===== src/rtl/gth_lane_pkg.sv =====
// Shared types and helpers for the GTH lane packer: FSM state encoding,
// default idle symbol, slot placement and saturating counter arithmetic.
package gth_lane_pkg;

   typedef enum logic [1:0] {
      IDLE     = 2'd0,
      WAIT_SOF = 2'd1,
      RUN      = 2'd2
   } state_e;

   // Comma-like idle symbol placed in every slot of an idle word.
   localparam logic [9:0] DEF_IDLE_PATTERN = 10'h17C;

   localparam int CNT_W = 16;

   // Flat slot index of the sample accepted at word position pos for channel ch.
   function automatic int slot_index(input int ch, input int pos, input int spw,
                                     input bit msb_first);
      int k;
      k = msb_first ? (spw - 1 - pos) : pos;
      return ch * spw + k;
   endfunction

   // Increment that sticks at all-ones instead of wrapping.
   function automatic logic [CNT_W-1:0] sat_inc16(input logic [CNT_W-1:0] v);
      return (v == {CNT_W{1'b1}}) ? v : v + CNT_W'(1);
   endfunction

endpackage


===== src/rtl/gth_lane_packer_if.sv =====
// Pixel stream input and transceiver user-word output of the lane packer.
// master = upstream driver / transceiver side, slave = packer.
interface gth_lane_packer_if #(
   parameter int NUM_CH           = 3,
   parameter int SAMPLE_W         = 10,
   parameter int SAMPLES_PER_WORD = 2
);
   localparam int IN_W  = NUM_CH * SAMPLE_W;
   localparam int OUT_W = IN_W * SAMPLES_PER_WORD;

   logic             s_valid;
   logic             s_ready;
   logic [IN_W-1:0]  s_data;
   logic             s_sof;

   logic             tx_ce;
   logic [OUT_W-1:0] tx_data;
   logic             tx_is_idle;
   logic             tx_sof;

   modport master (
      output s_valid, s_data, s_sof, tx_ce,
      input  s_ready, tx_data, tx_is_idle, tx_sof
   );

   modport slave (
      input  s_valid, s_data, s_sof, tx_ce,
      output s_ready, tx_data, tx_is_idle, tx_sof
   );
endinterface


===== src/rtl/gth_word_fifo.sv =====
// Synchronous first-word-fall-through FIFO for packed transceiver words.
// Level is registered; a push is visible in level/empty on the next cycle.
module gth_word_fifo #(
   parameter int WIDTH = 61,
   parameter int DEPTH = 8,
   parameter int LVL_W = $clog2(DEPTH + 1)
) (
   input  logic             clk,
   input  logic             resetn,
   input  logic             flush,
   input  logic             push,
   input  logic [WIDTH-1:0] wdata,
   input  logic             pop,
   output logic [WIDTH-1:0] head,
   output logic             full,
   output logic             empty,
   output logic [LVL_W-1:0] level
);
   localparam int AW = (DEPTH > 1) ? $clog2(DEPTH) : 1;

   logic [WIDTH-1:0] mem_q [DEPTH];
   logic [AW-1:0]    wr_ptr_q, wr_ptr_d;
   logic [AW-1:0]    rd_ptr_q, rd_ptr_d;
   logic [LVL_W-1:0] level_q, level_d;
   logic             do_push, do_pop;

   assign full    = (level_q == LVL_W'(DEPTH));
   assign empty   = (level_q == '0);
   assign level   = level_q;
   assign head    = mem_q[rd_ptr_q];
   assign do_push = push && !full && !flush;
   assign do_pop  = pop && !empty && !flush;

   // Pointer and level next-state; flush empties the FIFO in one cycle.
   always_comb begin
      wr_ptr_d = wr_ptr_q;
      rd_ptr_d = rd_ptr_q;
      level_d  = level_q;
      if (flush) begin
         wr_ptr_d = '0;
         rd_ptr_d = '0;
         level_d  = '0;
      end else begin
         if (do_push) wr_ptr_d = wr_ptr_q + AW'(1);
         if (do_pop)  rd_ptr_d = rd_ptr_q + AW'(1);
         case ({do_push, do_pop})
            2'b10:   level_d = level_q + LVL_W'(1);
            2'b01:   level_d = level_q - LVL_W'(1);
            default: level_d = level_q;
         endcase
      end
   end

   // Control state registers.
   always_ff @(posedge clk or negedge resetn) begin
      if (!resetn) begin
         wr_ptr_q <= '0;
         rd_ptr_q <= '0;
         level_q  <= '0;
      end else begin
         wr_ptr_q <= wr_ptr_d;
         rd_ptr_q <= rd_ptr_d;
         level_q  <= level_d;
      end
   end

   // Word storage; contents are don't-care until written.
   always_ff @(posedge clk) begin
      if (do_push) mem_q[wr_ptr_q] <= wdata;
   end

endmodule


===== src/rtl/gth_lane_packer.sv =====
// Packs SAMPLES_PER_WORD per-channel pixel samples into one transceiver user
// word, buffers words in a FIFO and releases them on tx_ce, substituting idle
// words when nothing is buffered. Tracks frame alignment via s_sof.
module gth_lane_packer
   import gth_lane_pkg::*;
#(
   parameter int                  NUM_CH           = 3,
   parameter int                  SAMPLE_W         = 10,
   parameter int                  SAMPLES_PER_WORD = 2,
   parameter int                  FIFO_DEPTH       = 8,
   parameter logic [SAMPLE_W-1:0] IDLE_PATTERN     = SAMPLE_W'(DEF_IDLE_PATTERN),
   parameter bit                  MSB_FIRST        = 1'b0,
   parameter int                  LVL_W            = $clog2(FIFO_DEPTH + 1)
) (
   input  logic                  clk,
   input  logic                  resetn,
   input  logic                  enable,
   gth_lane_packer_if.slave      bus,
   output logic [LVL_W-1:0]      fifo_level,
   output logic [CNT_W-1:0]      underflow_cnt,
   output logic [CNT_W-1:0]      align_err_cnt
);
   localparam int IN_W   = NUM_CH * SAMPLE_W;
   localparam int WORD_W = IN_W * SAMPLES_PER_WORD;
   localparam int POS_W  = (SAMPLES_PER_WORD > 1) ? $clog2(SAMPLES_PER_WORD) : 1;
   localparam logic [WORD_W-1:0] IDLE_WORD = {(NUM_CH * SAMPLES_PER_WORD){IDLE_PATTERN}};

   state_e            state_q, state_d;
   logic [POS_W-1:0]  pos_q, pos_d;
   logic [WORD_W-1:0] acc_q, acc_d;
   logic              acc_sof_q, acc_sof_d;
   logic [WORD_W-1:0] tx_data_q, tx_data_d;
   logic              tx_idle_q, tx_idle_d;
   logic              tx_sof_q, tx_sof_d;
   logic [CNT_W-1:0]  uf_q, uf_d;
   logic [CNT_W-1:0]  ae_q, ae_d;

   logic              s_ready_c;
   logic              accept;
   logic              take;
   logic [POS_W-1:0]  wpos;
   logic              word_sof;
   logic              push, pop, flush;
   logic [WORD_W:0]   fifo_head;
   logic              fifo_full, fifo_empty;

   // Input handshake: ready only while enabled and with room in RUN.
   always_comb begin
      s_ready_c = 1'b0;
      if (enable) begin
         case (state_q)
            WAIT_SOF: s_ready_c = 1'b1;
            RUN:      s_ready_c = !fifo_full;
            default:  s_ready_c = 1'b0;
         endcase
      end
   end

   assign accept = bus.s_valid && s_ready_c;

   // FSM next state and packer: place accepted samples, detect word completion
   // and realign on an early SOF.
   always_comb begin
      state_d   = state_q;
      pos_d     = pos_q;
      acc_d     = acc_q;
      acc_sof_d = acc_sof_q;
      ae_d      = ae_q;
      take      = 1'b0;
      wpos      = pos_q;
      word_sof  = acc_sof_q;
      push      = 1'b0;
      flush     = 1'b0;

      if (!enable) begin
         state_d = IDLE;
         flush   = 1'b1;
         pos_d   = '0;
      end else begin
         case (state_q)
            IDLE: state_d = WAIT_SOF;
            WAIT_SOF: begin
               if (accept && bus.s_sof) begin
                  take    = 1'b1;
                  wpos    = '0;
                  state_d = RUN;
               end
            end
            RUN: begin
               if (accept) begin
                  take = 1'b1;
                  if (bus.s_sof && (pos_q != '0)) begin
                     wpos = '0;
                     ae_d = sat_inc16(ae_q);
                  end
               end
            end
            default: state_d = IDLE;
         endcase
      end

      if (take) begin
         for (int c = 0; c < NUM_CH; c++) begin
            acc_d[slot_index(c, int'(wpos), SAMPLES_PER_WORD, MSB_FIRST) * SAMPLE_W +: SAMPLE_W]
               = bus.s_data[c * SAMPLE_W +: SAMPLE_W];
         end
         if (wpos == '0) begin
            acc_sof_d = bus.s_sof;
            word_sof  = bus.s_sof;
         end
         if (wpos == POS_W'(SAMPLES_PER_WORD - 1)) begin
            push  = 1'b1;
            pos_d = '0;
         end else begin
            pos_d = wpos + POS_W'(1);
         end
      end
   end

   // Output word selection on transceiver strobes; idle words in RUN count as underflow.
   always_comb begin
      tx_data_d = tx_data_q;
      tx_idle_d = tx_idle_q;
      tx_sof_d  = tx_sof_q;
      uf_d      = uf_q;
      pop       = 1'b0;
      if (bus.tx_ce) begin
         if (!fifo_empty) begin
            pop       = 1'b1;
            tx_data_d = fifo_head[WORD_W-1:0];
            tx_idle_d = 1'b0;
            tx_sof_d  = fifo_head[WORD_W];
         end else begin
            tx_data_d = IDLE_WORD;
            tx_idle_d = 1'b1;
            tx_sof_d  = 1'b0;
            if (enable && (state_q == RUN)) uf_d = sat_inc16(uf_q);
         end
      end
   end

   // Control and output registers.
   always_ff @(posedge clk or negedge resetn) begin
      if (!resetn) begin
         state_q   <= IDLE;
         pos_q     <= '0;
         acc_sof_q <= 1'b0;
         tx_data_q <= IDLE_WORD;
         tx_idle_q <= 1'b1;
         tx_sof_q  <= 1'b0;
         uf_q      <= '0;
         ae_q      <= '0;
      end else begin
         state_q   <= state_d;
         pos_q     <= pos_d;
         acc_sof_q <= acc_sof_d;
         tx_data_q <= tx_data_d;
         tx_idle_q <= tx_idle_d;
         tx_sof_q  <= tx_sof_d;
         uf_q      <= uf_d;
         ae_q      <= ae_d;
      end
   end

   // Partial-word accumulator; only meaningful up to the current position.
   always_ff @(posedge clk) begin
      acc_q <= acc_d;
   end

   gth_word_fifo #(
      .WIDTH (WORD_W + 1),
      .DEPTH (FIFO_DEPTH),
      .LVL_W (LVL_W)
   ) u_fifo (
      .clk    (clk),
      .resetn (resetn),
      .flush  (flush),
      .push   (push),
      .wdata  ({word_sof, acc_d}),
      .pop    (pop),
      .head   (fifo_head),
      .full   (fifo_full),
      .empty  (fifo_empty),
      .level  (fifo_level)
   );

   assign bus.s_ready    = s_ready_c;
   assign bus.tx_data    = tx_data_q;
   assign bus.tx_is_idle = tx_idle_q;
   assign bus.tx_sof     = tx_sof_q;
   assign underflow_cnt  = uf_q;
   assign align_err_cnt  = ae_q;

endmodule


===== src/flat_wrapper.sv =====
// flat-port wrapper written by rule: the top's interface ports become plain ports
module gth_lane_packer_flat import gth_lane_pkg::*;
#(
   parameter int                  NUM_CH           = 3,
   parameter int                  SAMPLE_W         = 10,
   parameter int                  SAMPLES_PER_WORD = 2,
   parameter int                  FIFO_DEPTH       = 8,
   parameter logic [SAMPLE_W-1:0] IDLE_PATTERN     = SAMPLE_W'(DEF_IDLE_PATTERN),
   parameter bit                  MSB_FIRST        = 1'b0,
   parameter int                  LVL_W            = $clog2(FIFO_DEPTH + 1)
)
  (clk, resetn, enable, fifo_level, underflow_cnt, align_err_cnt, bus_s_valid, bus_s_data, bus_s_sof, bus_tx_ce, bus_s_ready, bus_tx_data, bus_tx_is_idle, bus_tx_sof);
  gth_lane_packer_if #(.NUM_CH(NUM_CH), .SAMPLE_W(SAMPLE_W), .SAMPLES_PER_WORD(SAMPLES_PER_WORD)) bus_i ();
  input  logic clk;
  input  logic resetn;
  input  logic enable;
  output logic [LVL_W-1:0] fifo_level;
  output logic [CNT_W-1:0] underflow_cnt;
  output logic [CNT_W-1:0] align_err_cnt;
  input wire logic [$bits(bus_i.s_valid)-1:0] bus_s_valid;
  input wire logic [$bits(bus_i.s_data)-1:0] bus_s_data;
  input wire logic [$bits(bus_i.s_sof)-1:0] bus_s_sof;
  input wire logic [$bits(bus_i.tx_ce)-1:0] bus_tx_ce;
  output wire logic [$bits(bus_i.s_ready)-1:0] bus_s_ready;
  output wire logic [$bits(bus_i.tx_data)-1:0] bus_tx_data;
  output wire logic [$bits(bus_i.tx_is_idle)-1:0] bus_tx_is_idle;
  output wire logic [$bits(bus_i.tx_sof)-1:0] bus_tx_sof;
  assign bus_i.s_valid = bus_s_valid;
  assign bus_i.s_data = bus_s_data;
  assign bus_i.s_sof = bus_s_sof;
  assign bus_i.tx_ce = bus_tx_ce;
  assign bus_s_ready = bus_i.s_ready;
  assign bus_tx_data = bus_i.tx_data;
  assign bus_tx_is_idle = bus_i.tx_is_idle;
  assign bus_tx_sof = bus_i.tx_sof;
  gth_lane_packer #(.NUM_CH(NUM_CH), .SAMPLE_W(SAMPLE_W), .SAMPLES_PER_WORD(SAMPLES_PER_WORD), .FIFO_DEPTH(FIFO_DEPTH), .IDLE_PATTERN(IDLE_PATTERN), .MSB_FIRST(MSB_FIRST), .LVL_W(LVL_W)) u_core (.clk(clk), .resetn(resetn), .enable(enable), .bus(bus_i), .fifo_level(fifo_level), .underflow_cnt(underflow_cnt), .align_err_cnt(align_err_cnt));
endmodule

===== config.mk =====
export PLATFORM = asap7
export DESIGN_NAME = gth_lane_packer_flat
export DESIGN_NICKNAME = d
export VERILOG_FILES = /design/src/rtl/gth_lane_pkg.sv /design/src/rtl/gth_lane_packer_if.sv /design/src/rtl/gth_word_fifo.sv /design/src/rtl/gth_lane_packer.sv /design/src/flat_wrapper.sv
export SDC_FILE = /design/constraint.sdc
export NUM_CORES = 1
export LEC_CHECK = 0
export ABC_AREA = 0
export BUFFER_PORTS_ARGS = -buffer_cell BUFx4_ASAP7_75t_R
export CAP_MARGIN = 20
export CORE_MARGIN = 2
export CORE_UTILIZATION = 40
export CORNER = BC
export CTS_CLUSTER_SIZE = 28
export DETAILED_ROUTE_END_ITERATION = 10
export PLACE_DENSITY = 0.57
export SKIP_LAST_GASP = 1
export SYNTH_ARGS = -nofsm -noshare
export SYNTH_HDL_FRONTEND = slang
export SYNTH_SLANG_ARGS = --single-unit

===== constraint.sdc =====
# times in ps, capacitances in fF
create_clock -name clk -period 275 [get_ports clk]
set_clock_uncertainty 15 [all_clocks]
set_input_delay 0 -clock clk [delete_from_list [all_inputs] [get_ports clk]]
set_output_delay 0 -clock clk [all_outputs]
set_load 2 [all_outputs]

==> results of run 1 <==
## power by group through the flow
| stage | logic [mW] | clock network [mW] | registers (mW) |
|---|---|---|---|
| after global placement | 1.10 | 0 | 4.03 |
| after global routing | 1.23 | 2.98 | 3.93 |
| after CTS | 1.18 | 2.88 | 3.92 |
| final | 1.17 | 2.86 | 3.91 |
| after floorplan | 1.05 | 0 | 3.80 |
| after detailed placement | 1.10 | 0 | 4.03 |
## sequential cells by signal (all words and copies together), names as in the netlist
| name | count |
|---|---|
| u_core.u_fifo.mem_q | 488 |
| u_core.bus.tx_data | 60 |
| u_core.acc_q | 55 |
| u_core.align_err_cnt | 16 |
| u_core.underflow_cnt | 16 |
| u_core.u_fifo.level | 4 |
| u_core.u_fifo.rd_ptr_q | 3 |
| u_core.u_fifo.wr_ptr_q | 3 |
| u_core.state_q | 2 |
| u_core.acc_sof_q | 1 |
| u_core.bus.tx_is_idle | 1 |
| u_core.bus.tx_sof | 1 |
| u_core.pos_q | 1 |
## metal layers
layer	up-vias	track usage, %	share of wire, %
M1	11400	-	-
M2	17000	23.5	44
M3	1250	18.1	47
M4	173	1.59	7.0
M5	2	1.26	2.0
M6	0	0	0.028
M7	-	0	0
## path summary, 6_finish.rpt
| path | slack, ps | endpoint | startpoint | depth (start not counted) |
|---|---|---|---|---|
| worst max register to register | 2 | u_core.u_fifo.mem_q[4][18] | u_core.u_fifo.level[2] | 7 |
| max in group asynchronous | 126 | u_core.underflow_cnt[11] | resetn | 9 |
| worst min register to register | 21 | u_core.acc_q[39] | u_core.acc_q[39] | 1 |
| worst min-delay path | 8 | u_core.bus.tx_data[41] | resetn | 7 |
| worst max-delay path | 2 | u_core.u_fifo.mem_q[4][18] | u_core.u_fifo.level[2] | 7 |
| min in group clk | 9 | u_core.acc_q[17] | bus_s_data[7] | 8 |
## cell usage in the layout, fill, tap and decap left out, types with 5 or more instances in the layout
master | Yosys | layout
AND2x2 | 180 | 180
OR2x2 | 23 | 23
OAI21x1 | 10 | 10
BUFx4f | 3 | 5
AO21x2 | 8 | 8
AOI21x1 | 144 | 144
AND3x1 | 10 | 7
AO32x1 | 25 | 25
OR5x1 | 7 | 6
NAND2x1 | 557 | 557
BUFx6f | 5 | 47
TIEHIx1 | 1 | 108
BUFx4 | 0 | 135
BUFx16f | 0 | 34
BUFx2 | 228 | 231
AO21x1 | 117 | 117
OR3x1 | 151 | 149
OA211x2 | 246 | 246
AND4x1 | 34 | 33
INVx1 | 379 | 377
DFFHQNx1 | 543 | 543
NOR2x1 | 42 | 42
BUFx8 | 0 | 9
XNOR2x2 | 26 | 26
BUFx3 | 45 | 82
OA21x2 | 356 | 356
DFFASRHQNx1 | 108 | 108
BUFx12 | 0 | 5
OR4x1 | 21 | 19
## cell type report
class	count	area, um2
well taps	303	8.84
tie cells	108	4.72
fillers	5511	586
clock buffers	64	15.4
inverters	381	16.7
multi-input cells	1979	196
clock inverters	3	0.321
flip-flops and latches	651	199
repair buffers	489	44.9
## critical path: stages, from the launching register on
cell and delay (ps):
DFFASRHQNx1 57, AND3x2 24, AO211x2 19, BUFx3 22
OR5x2 45, BUFx10 27, NAND2x1 16, OA21x2 17
## stage by stage
| stage | worst slack [ps] | instance area (um2) |
|---|---|---|
| floorplan | -17.7 | 438 |
| global placement | 12.0 | 453 |
| detailed placement | 8.03 | 453 |
| CTS | -1.96 | 485 |
| global route | -4.51 | 487 |
| finish | 2.20 | 487 |
## cells by family (layout without fill, tap and decap cells)
logic type,count (synthesis),after routing,share of synthesized area (%)
DFF,651,651,46.0
xor gates and xnor gates,27,27,0.999
other,1,108,0.0101
buffers and inverters,662,937,8.84
adders and majority gates,1,1,0.0471
AOI/OAI and AO/OA,911,911,22.6
and+or+nand+nor,1039,1040,21.5
## repair_timing
action,4_1_cts,5_1_grt
hold buffers,222,0
pin swaps,1,3
setup buffers,1,7
cloned,0,1
endpoints found under the hold margin,551,0
gates resized for setup,2,5
endpoints found under the setup margin,1,17
==> qor.csv, run 1 <==
metric,value,unit
M3 wire length,5.02,mm
asr flop ratio synth,16.6,%
hold_ws,7.91,ps
"CTS clk-pin slew, worst paths",14,ps
TritonCTS buffer count,37,
Max-slew headroom,34.0,%
Peak VDD IR,0.0112,V
switching part of the total,27.6,%
ys flop type,DFFHQNx1,
Ports,135,
crit start category,register,
maxcap violations,0,
most frequent cell after synthesis,NAND2x1,
Worst Max-Slew Pin Slew,211,ps
DR WL/cell,2.68,um
"Avg Cell Area, Syn",0.132,um2
CTS tree,done,
WP data required,324,ps
router iterations before antenna repair,7,
crit path time final,273,ps
DP Cell Count,3680,
largest net degree at the start of global routing,91,
Post-Layout Cell Count,3978,
Routability Congestion,0.548,
RSZ-0062 raised after global routing,yes,
chip width,36.9,um
synth cell count leaders,"NAND2x1, DFFHQNx1, INVx1, OA21x2, OA211x2",
"Seq/Total Area, Yosys",46.0,%
outcome,completed,
fraction of layout cells with a size suffix above 1,38.7,%
Cells after Synth,3292,
Worst-Skew Late Latency,77,ps
Comb pwr share,14.8,%
Final Core Density,45.4,%
final setup violation count,0,
clock power share,36.0,%
Pwr Density,16300,nW/um2
crit path max fanout,33,
final WL,10.7,mm
CTS Root Buffer Type,BUFx8,
Final Max Tran Viols,0,
Yosys top cell by area,DFFHQNx1,
DR WL M4,747,um
H-tree depth,2,
DIE AREA,1360,um2
synth-to-layout area growth,12.3,%
Netlist cell types,38,
top cell type's share of synthesized area,36.5,%
Initial Utilization,40.4,%
CP Class,reg -> reg,
Seq pwr share,49.3,%
total grt overflow,0,
residual DRC count,0,
Core Area,1070,um2
Via Count,29800,
PortBufs,134,
main area contributors after synthesis,"DFFHQNx1, NAND2x1, DFFASRHQNx1",
fmax,3670,MHz
Die Height,36.9,um
Synth Cell Area,433,um2
first-pass GRT wire length,15.6,mm
Clock Path Buffers,3,
# rows,121,
ANT nets after route,0,
M2 Wirelength,4.69,mm
Final period util,99.2,%
internal power,5.75,mW
Yosys warning total,1,
Critical Path AT,322,ps
hold crit path type,in -> async,
routed vias/inst,7.49,
CTS sink cnt,651,
initial DRC count,650,
setup tns final,0,ps
crit end category,register,
Final Net Count,3684,
"Power, Total",7.94,mW
n_diodes,0,
Final HPWL DP,6.60,mm
Hold Fails Final Rpt,0,
post-synthesis register bit count,651,
net switching power,2.20,mW
vias in the first global route,25600,
P_leak,355,nW
gr usage total,9.14,%
(Power assumes the default switching activity.)
==> run 2: changes to the inputs <==
--- a/config.mk
+++ b/config.mk
@@ -14,6 +14,7 @@
 export CTS_CLUSTER_SIZE = 28
 export DETAILED_ROUTE_END_ITERATION = 10
 export PLACE_DENSITY = 0.57
+export RECOVER_POWER = 50
 export SKIP_LAST_GASP = 1
 export SYNTH_ARGS = -nofsm -noshare
 export SYNTH_HDL_FRONTEND = slang
==> run 2 against run 1 <==
Net effect:
- largest power group unchanged
- highest routed layer is now M5
- final cell count is the same
- setup slack worse by 0.51 ps
- critical path depth is the same
- cell area about the same
==> qor.csv, run 2 (synthesized netlist as in run 1, its figures left out) <==
metric,value,unit,change
outcome,completed,,unchanged
RSZ-0062 raised after global routing,yes,,unchanged
Peak VDD IR,0.0112,V,about the same
M2 Wirelength,4.71,mm,was 4.69 mm
Final HPWL DP,6.60,mm,unchanged
total grt overflow,0,,unchanged
CTS tree,done,,unchanged
Max-slew headroom,35.5,%,was 34.0%
Final period util,99.4,%,was 99.2%
"Power, Total",7.94,mW,about the same
WP data required,324,ps,about the same
Pwr Density,16300,nW/um2,about the same
# fillers,5518,,was 5511
gr usage total,9.14,%,unchanged
TritonCTS buffer count,37,,unchanged
Critical Path AT,322,ps,about the same
"Most flops, register",u_core.u_fifo.mem_q,,unchanged
Initial Utilization,40.4,%,unchanged
most frequent cells in the layout,"NAND2x1, DFFHQNx1, INVx1",,unchanged
Hold Fails Final Rpt,0,,unchanged
ANT nets after route,0,,unchanged
Crit path max-delay family,simple AND/OR/NAND/NOR gates,,unchanged
"commonest non-fill, non-tap cell in the layout",NAND2x1,,unchanged
Core Area,1070,um2,unchanged
Ports,135,,unchanged
P_leak,355,nW,about the same
n_diodes,0,,unchanged
Via Count,29800,,about the same
DR WL/cell,2.68,um,about the same
CTS sink cnt,651,,unchanged
crit path max fanout,23,,was 33
fmax,3660,MHz,was 3670 MHz
hold crit path type,in -> async,,unchanged
synth-to-layout area growth,12.2,%,was 12.3%
Final Net Count,3684,,unchanged
Final Core Density,45.3,%,was 45.4%
crit path time final,273,ps,about the same
residual DRC count,0,,unchanged
"CTS clk-pin slew, worst paths",14,ps,about the same
Routability Congestion,0.548,,unchanged
chip width,36.9,um,unchanged
M3 wire length,5.01,mm,was 5.02 mm
maxcap violations,0,,unchanged
crit end category,register,,unchanged
Worst-Skew Late Latency,76,ps,was 77 ps
Final Max Tran Viols,0,,unchanged
fraction of layout cells with a size suffix above 1,38.6,%,was 38.7%
critical path buffer and inverter count,2,,unchanged
cells along the critical path,AND3x2 -> AO211x2 -> BUFx3 -> OR3x2 -> BUFx6f -> NAND2x1 -> OA21x2,,was AND3x2 -> AO211x2 -> BUFx3 -> OR5x2 -> BUFx10 -> NAND2x1 -> OA21x2
DIE AREA,1360,um2,unchanged
Largest register FFs,488,,unchanged
slowest cell on the critical path,DFFASRHQNx1,,unchanged
largest net degree at the start of global routing,91,,unchanged
Clock Path Buffers,3,,unchanged
Die Height,36.9,um,unchanged
vias in the first global route,25600,,unchanged
final WL,10.7,mm,about the same
max incr delay on CP,57,ps,about the same
H-tree depth,2,,unchanged
CTS Root Buffer Type,BUFx8,,unchanged
routed vias/inst,7.49,,about the same
CP Class,reg -> reg,,unchanged
first-pass GRT wire length,15.6,mm,unchanged
PortBufs,134,,unchanged
Worst Max-Slew Pin Slew,206,ps,was 211 ps
crit start category,register,,unchanged
DR WL M4,739,um,was 747 um
initial DRC count,639,,was 650
# rows,121,,unchanged
hold_ws,5.62,ps,was 7.91 ps
router iterations before antenna repair,7,,unchanged
final setup violation count,0,,unchanged
==> run 2: cell types whose count changed in the layout (fill, tap and decap cells not counted) <==
cell,delta
INVx1,+1
BUFx2,+7
BUFx6f,-3
INVx2,-1
BUFx3,-4
==> run 2: repair_timing <==
action | 4_1_cts | 5_1_grt
setup buffers | 1 | 7
pin swaps | 1 | 3
gates cloned | 0 | 1
hold buffers | 222 | 0
resized for setup | 2 | 5
setup endpoints to repair | 1 | 17
endpoints found under the hold margin | 551 | 0
==> run 2: routing by layer <==
| metal | part of all wire, % | vias to the layer above | global-route usage (%) |
|---|---|---|---|
| M7 | 0 | - | 0 |
| M6 | 0 | 0 | 0 |
| M5 | 2.0 | 0 | 1.26 |
| M4 | 6.9 | 167 | 1.59 |
| M3 | 47 | 1236 | 18.1 |
| M2 | 44 | 17000 | 23.5 |
| M1 | - | 11400 | - |
==> run 2: layout make-up <==
class,count,area [um2],share of cell area (%)
inverters,381,16.7,3.44
multi-input cells,1979,196,40.4
well taps,303,8.84,1.82
flip-flops and latches,651,199,41.0
tie cells,108,4.72,0.972
clock inverters,3,0.321,0.0660
clock buffers,64,15.4,3.17
repair buffers,489,44.7,9.18
==> run 2: worst paths after layout <==
kind / startpoint / endpoint / slack (ps) / cells past startpoint
max in group asynchronous: resetn / u_core.underflow_cnt[11] / 95 / 9
min reg2reg: u_core.acc_q[39] / u_core.acc_q[39] / 21 / 1
min in group clk: bus_s_data[7] / u_core.acc_q[17] / 9 / 8
max: u_core.u_fifo.level[2] / u_core.u_fifo.mem_q[6][18] / 2 / 7
max reg2reg: u_core.u_fifo.level[2] / u_core.u_fifo.mem_q[6][18] / 2 / 7
min: resetn / u_core.bus.tx_data[41] / 6 / 7
==> run 2: through the flow <==
stage,instances,worst slack (ps),TNS (ps),cell area [um2]
6_report,3978,1.70,0,486
5_1_grt,3978,-4.51,-89.1,486
4_1_cts,3970,-1.96,-1.96,485
3_5_place_dp,3680,8.03,0,453
3_3_place_gp,3680,12.0,0,453
2_1_floorplan,3399,-17.7,-17.7,438
==> run 2: worst min-delay path: stages <==
cell,delay [ps]
BUFx2,10
BUFx2,11
BUFx2,11
BUFx2,11
BUFx4,16
BUFx2,12
BUFx2,51
==> run 2: where the power goes <==
part	internal [mW]	total (mW)	switching, mW	leakage (nW)
registers	3.64	3.91	0.275	88.0
logic	0.556	1.17	0.614	251
clock network	1.55	2.86	1.31	15.2
total	5.74	7.94	2.20	355
==> run 3: changes to the inputs <==
--- a/config.mk
+++ b/config.mk
@@ -9,11 +9,11 @@
 export BUFFER_PORTS_ARGS = -buffer_cell BUFx4_ASAP7_75t_R
 export CAP_MARGIN = 20
 export CORE_MARGIN = 2
-export CORE_UTILIZATION = 40
+export CORE_UTILIZATION = 45
 export CORNER = BC
 export CTS_CLUSTER_SIZE = 28
 export DETAILED_ROUTE_END_ITERATION = 10
-export PLACE_DENSITY = 0.57
+export PLACE_DENSITY = 0.63
 export RECOVER_POWER = 50
 export SKIP_LAST_GASP = 1
 export SYNTH_ARGS = -nofsm -noshare
==> run 3 against run 2 <==
Net effect:
- the run now ends with setup timing unresolved
- combinational power is essentially flat
- register-to-register slack worse by 9 ps
- sequential power is essentially flat
- power is 3.0% lower
- cell area down 0.52%
- setup slack worse by 9.1 ps
- critical path type unchanged
==> qor.csv, run 3 (synthesized netlist as in run 1, its figures left out) <==
metric,value,unit,change
final setup violation count,5,,was 0
"commonest non-fill, non-tap cell in the layout",NAND2x1,,unchanged
P_leak,353,nW,was 355 nW
fmax,3540,MHz,was 3660 MHz
Final HPWL DP,6.47,mm,was 6.60 mm
Hold Fails Final Rpt,0,,unchanged
hold crit path type,in -> reg,,was in -> async
DIE AREA,1230,um2,was 1360 um2
CTS tree,done,,unchanged
chip width,35.0,um,was 36.9 um
Via Count,30200,,was 29.8k
synth-to-layout area growth,11.6,%,was 12.2%
crit start category,register,,unchanged
DR WL/cell,2.62,um,was 2.68 um
most frequent cells in the layout,"NAND2x1, DFFHQNx1, INVx1",,unchanged
Peak VDD IR,0.00606,V,was 0.0112 V
maxcap violations,0,,unchanged
Core Area,952,um2,was 1070 um2
Routability Congestion,0.570,,was 0.548
crit path max fanout,83,,was 23
uppermost layer routed,M5,,unchanged
CTS Root Buffer Type,BUFx8,,unchanged
Final period util,103,%,was 99.4%
M2 Wirelength,4.08,mm,was 4.71 mm
final WL,10.4,mm,was 10.7 mm
Comb pwr share,15.4,%,was 14.7%
router iterations before antenna repair,4,,was 7
ANT nets after route,0,,unchanged
# fillers,4743,,was 5518
Initial Utilization,45.5,%,was 40.4%
"Most flops, register",u_core.u_fifo.mem_q,,unchanged
"CTS clk-pin slew, worst paths",13,ps,was 14 ps
pre-CTS setup slack,11.9,ps,was 8.03 ps
Ports,135,,unchanged
multi-input combinational cell area,196,um2,about the same
routed vias/inst,7.61,,was 7.49
Worst Max-Slew Pin Slew,177,ps,was 206 ps
TritonCTS buffer count,36,,was 37
Final Max Tran Viols,0,,unchanged
residual DRC count,0,,unchanged
Pwr Density,15900,nW/um2,was 16300 nW/um2
failing checks,setup timing,,
crit path time final,282,ps,was 273 ps
total grt overflow,0,,unchanged
first-pass GRT wire length,15.5,mm,was 15.6 mm
Clock Path Buffers,3,,unchanged
crit end category,register,,unchanged
RSZ-0062 raised after global routing,no,,was yes
DR WL M4,952,um,was 739 um
outcome,"complete, but fails checks",,was completed
Seq pwr share,50.7,%,was 49.3%
M3 wire length,5.11,mm,was 5.01 mm
Max-slew headroom,44.8,%,was 35.5%
vias in the first global route,26900,,was 25.6k
fraction of layout cells with a size suffix above 1,38.6,%,about the same
Reg area,199,um2,unchanged
initial DRC count,713,,was 639
CP Class,reg -> reg,,unchanged
Largest register FFs,488,,unchanged
Final Net Count,3686,,was 3684
n_diodes,0,,unchanged
net switching power,2.19,mW,was 2.20 mW
Worst-Skew Late Latency,75,ps,was 76 ps
H-tree depth,2,,unchanged
setup tns final,-28.6,ps,was 0 ps
hold_ws,6.51,ps,was 5.62 ps
setup slack after layout,-7.40,ps,was 1.70 ps
CTS sink cnt,651,,unchanged
internal power,5.51,mW,was 5.74 mW
WP data required,325,ps,was 324 ps
switching part of the total,28.5,%,was 27.7%
PortBufs,134,,unchanged
# rows,114,,was 121
Die Height,35.0,um,was 36.9 um
gr usage total,9.87,%,was 9.14%
largest net degree at the start of global routing,125,,was 91
Critical Path AT,332,ps,was 322 ps
clock power share,33.9,%,was 36.0%
run 3: layer usage:
layer / up-vias / GRT usage [%]
M1: 11400 / -
M2: 17000 / 23.9
M3: 1645 / 20.6
M4: 203 / 1.69
M5: 0 / 1.51
M6: 0 / 0
M7: - / 0
run 3: through the flow:
stage / total power [mW] / area (um2) / instances / util, %
finish: 7.71 / 484 / 3963 / 50.8
CTS: 7.74 / 484 / 3960 / 50.9
global route: 7.89 / 484 / 3963 / 50.8
detailed placement: 5.14 / 454 / 3669 / 47.7
floorplan: 4.86 / 438 / 3399 / -
global placement: 5.14 / 454 / 3669 / 47.7
run 3: power groups by stage:
stage	sequential, mW	combinational [mW]	clock (mW)
2_1_floorplan	3.80	1.05	0
3_3_place_gp	4.03	1.11	0
3_5_place_dp	4.03	1.12	0
4_1_cts	3.92	1.19	2.63
5_1_grt	3.92	1.24	2.73
6_report	3.91	1.19	2.61
run 3: area by class of cell:
class	count	share of cell area (%)
Inverter	381	3.46
Timing Repair Buffer	493	9.26
Sequential cell	651	41.2
Tie cell	108	0.977
Clock inverter	14	0.265
Multi-Input combinational cell	1978	40.5
Tap cell	286	1.72
Clock buffer	52	2.62
run 3: timing repair:
action	in CTS	in global routing
pin swaps	1	0
endpoints found under the hold margin	549	0
setup endpoints to repair	1	2
gates cloned	0	0
setup buffers	1	3
hold buffers	224	0
gates resized for setup	0	1
run 3: worst max-delay path, cell delays in order (launching register included):
cell and delay [ps]:
DFFASRHQNx1 46, BUFx6f 21, BUFx24 27, OA211x2 53
OR3x1 21, AO21x1 15, OA21x2 12
run 3: path summary, 6_finish.rpt:
| kind | slack, ps | from | end | cells after the start |
|---|---|---|---|---|
| min | 7 | bus_s_data[9] | u_core.u_fifo.mem_q[5][19] | 7 |
| min reg2reg | 21 | u_core.acc_q[39] | u_core.acc_q[39] | 1 |
| max reg2reg | -7 | u_core.u_fifo.rd_ptr_q[0] | u_core.bus.tx_data[46] | 6 |
| max in group asynchronous | 87 | resetn | u_core.bus.tx_data[3] | 8 |
| max | -7 | u_core.u_fifo.rd_ptr_q[0] | u_core.bus.tx_data[46] | 6 |
| min in group asynchronous | 7 | resetn | u_core.bus.tx_data[39] | 7 |
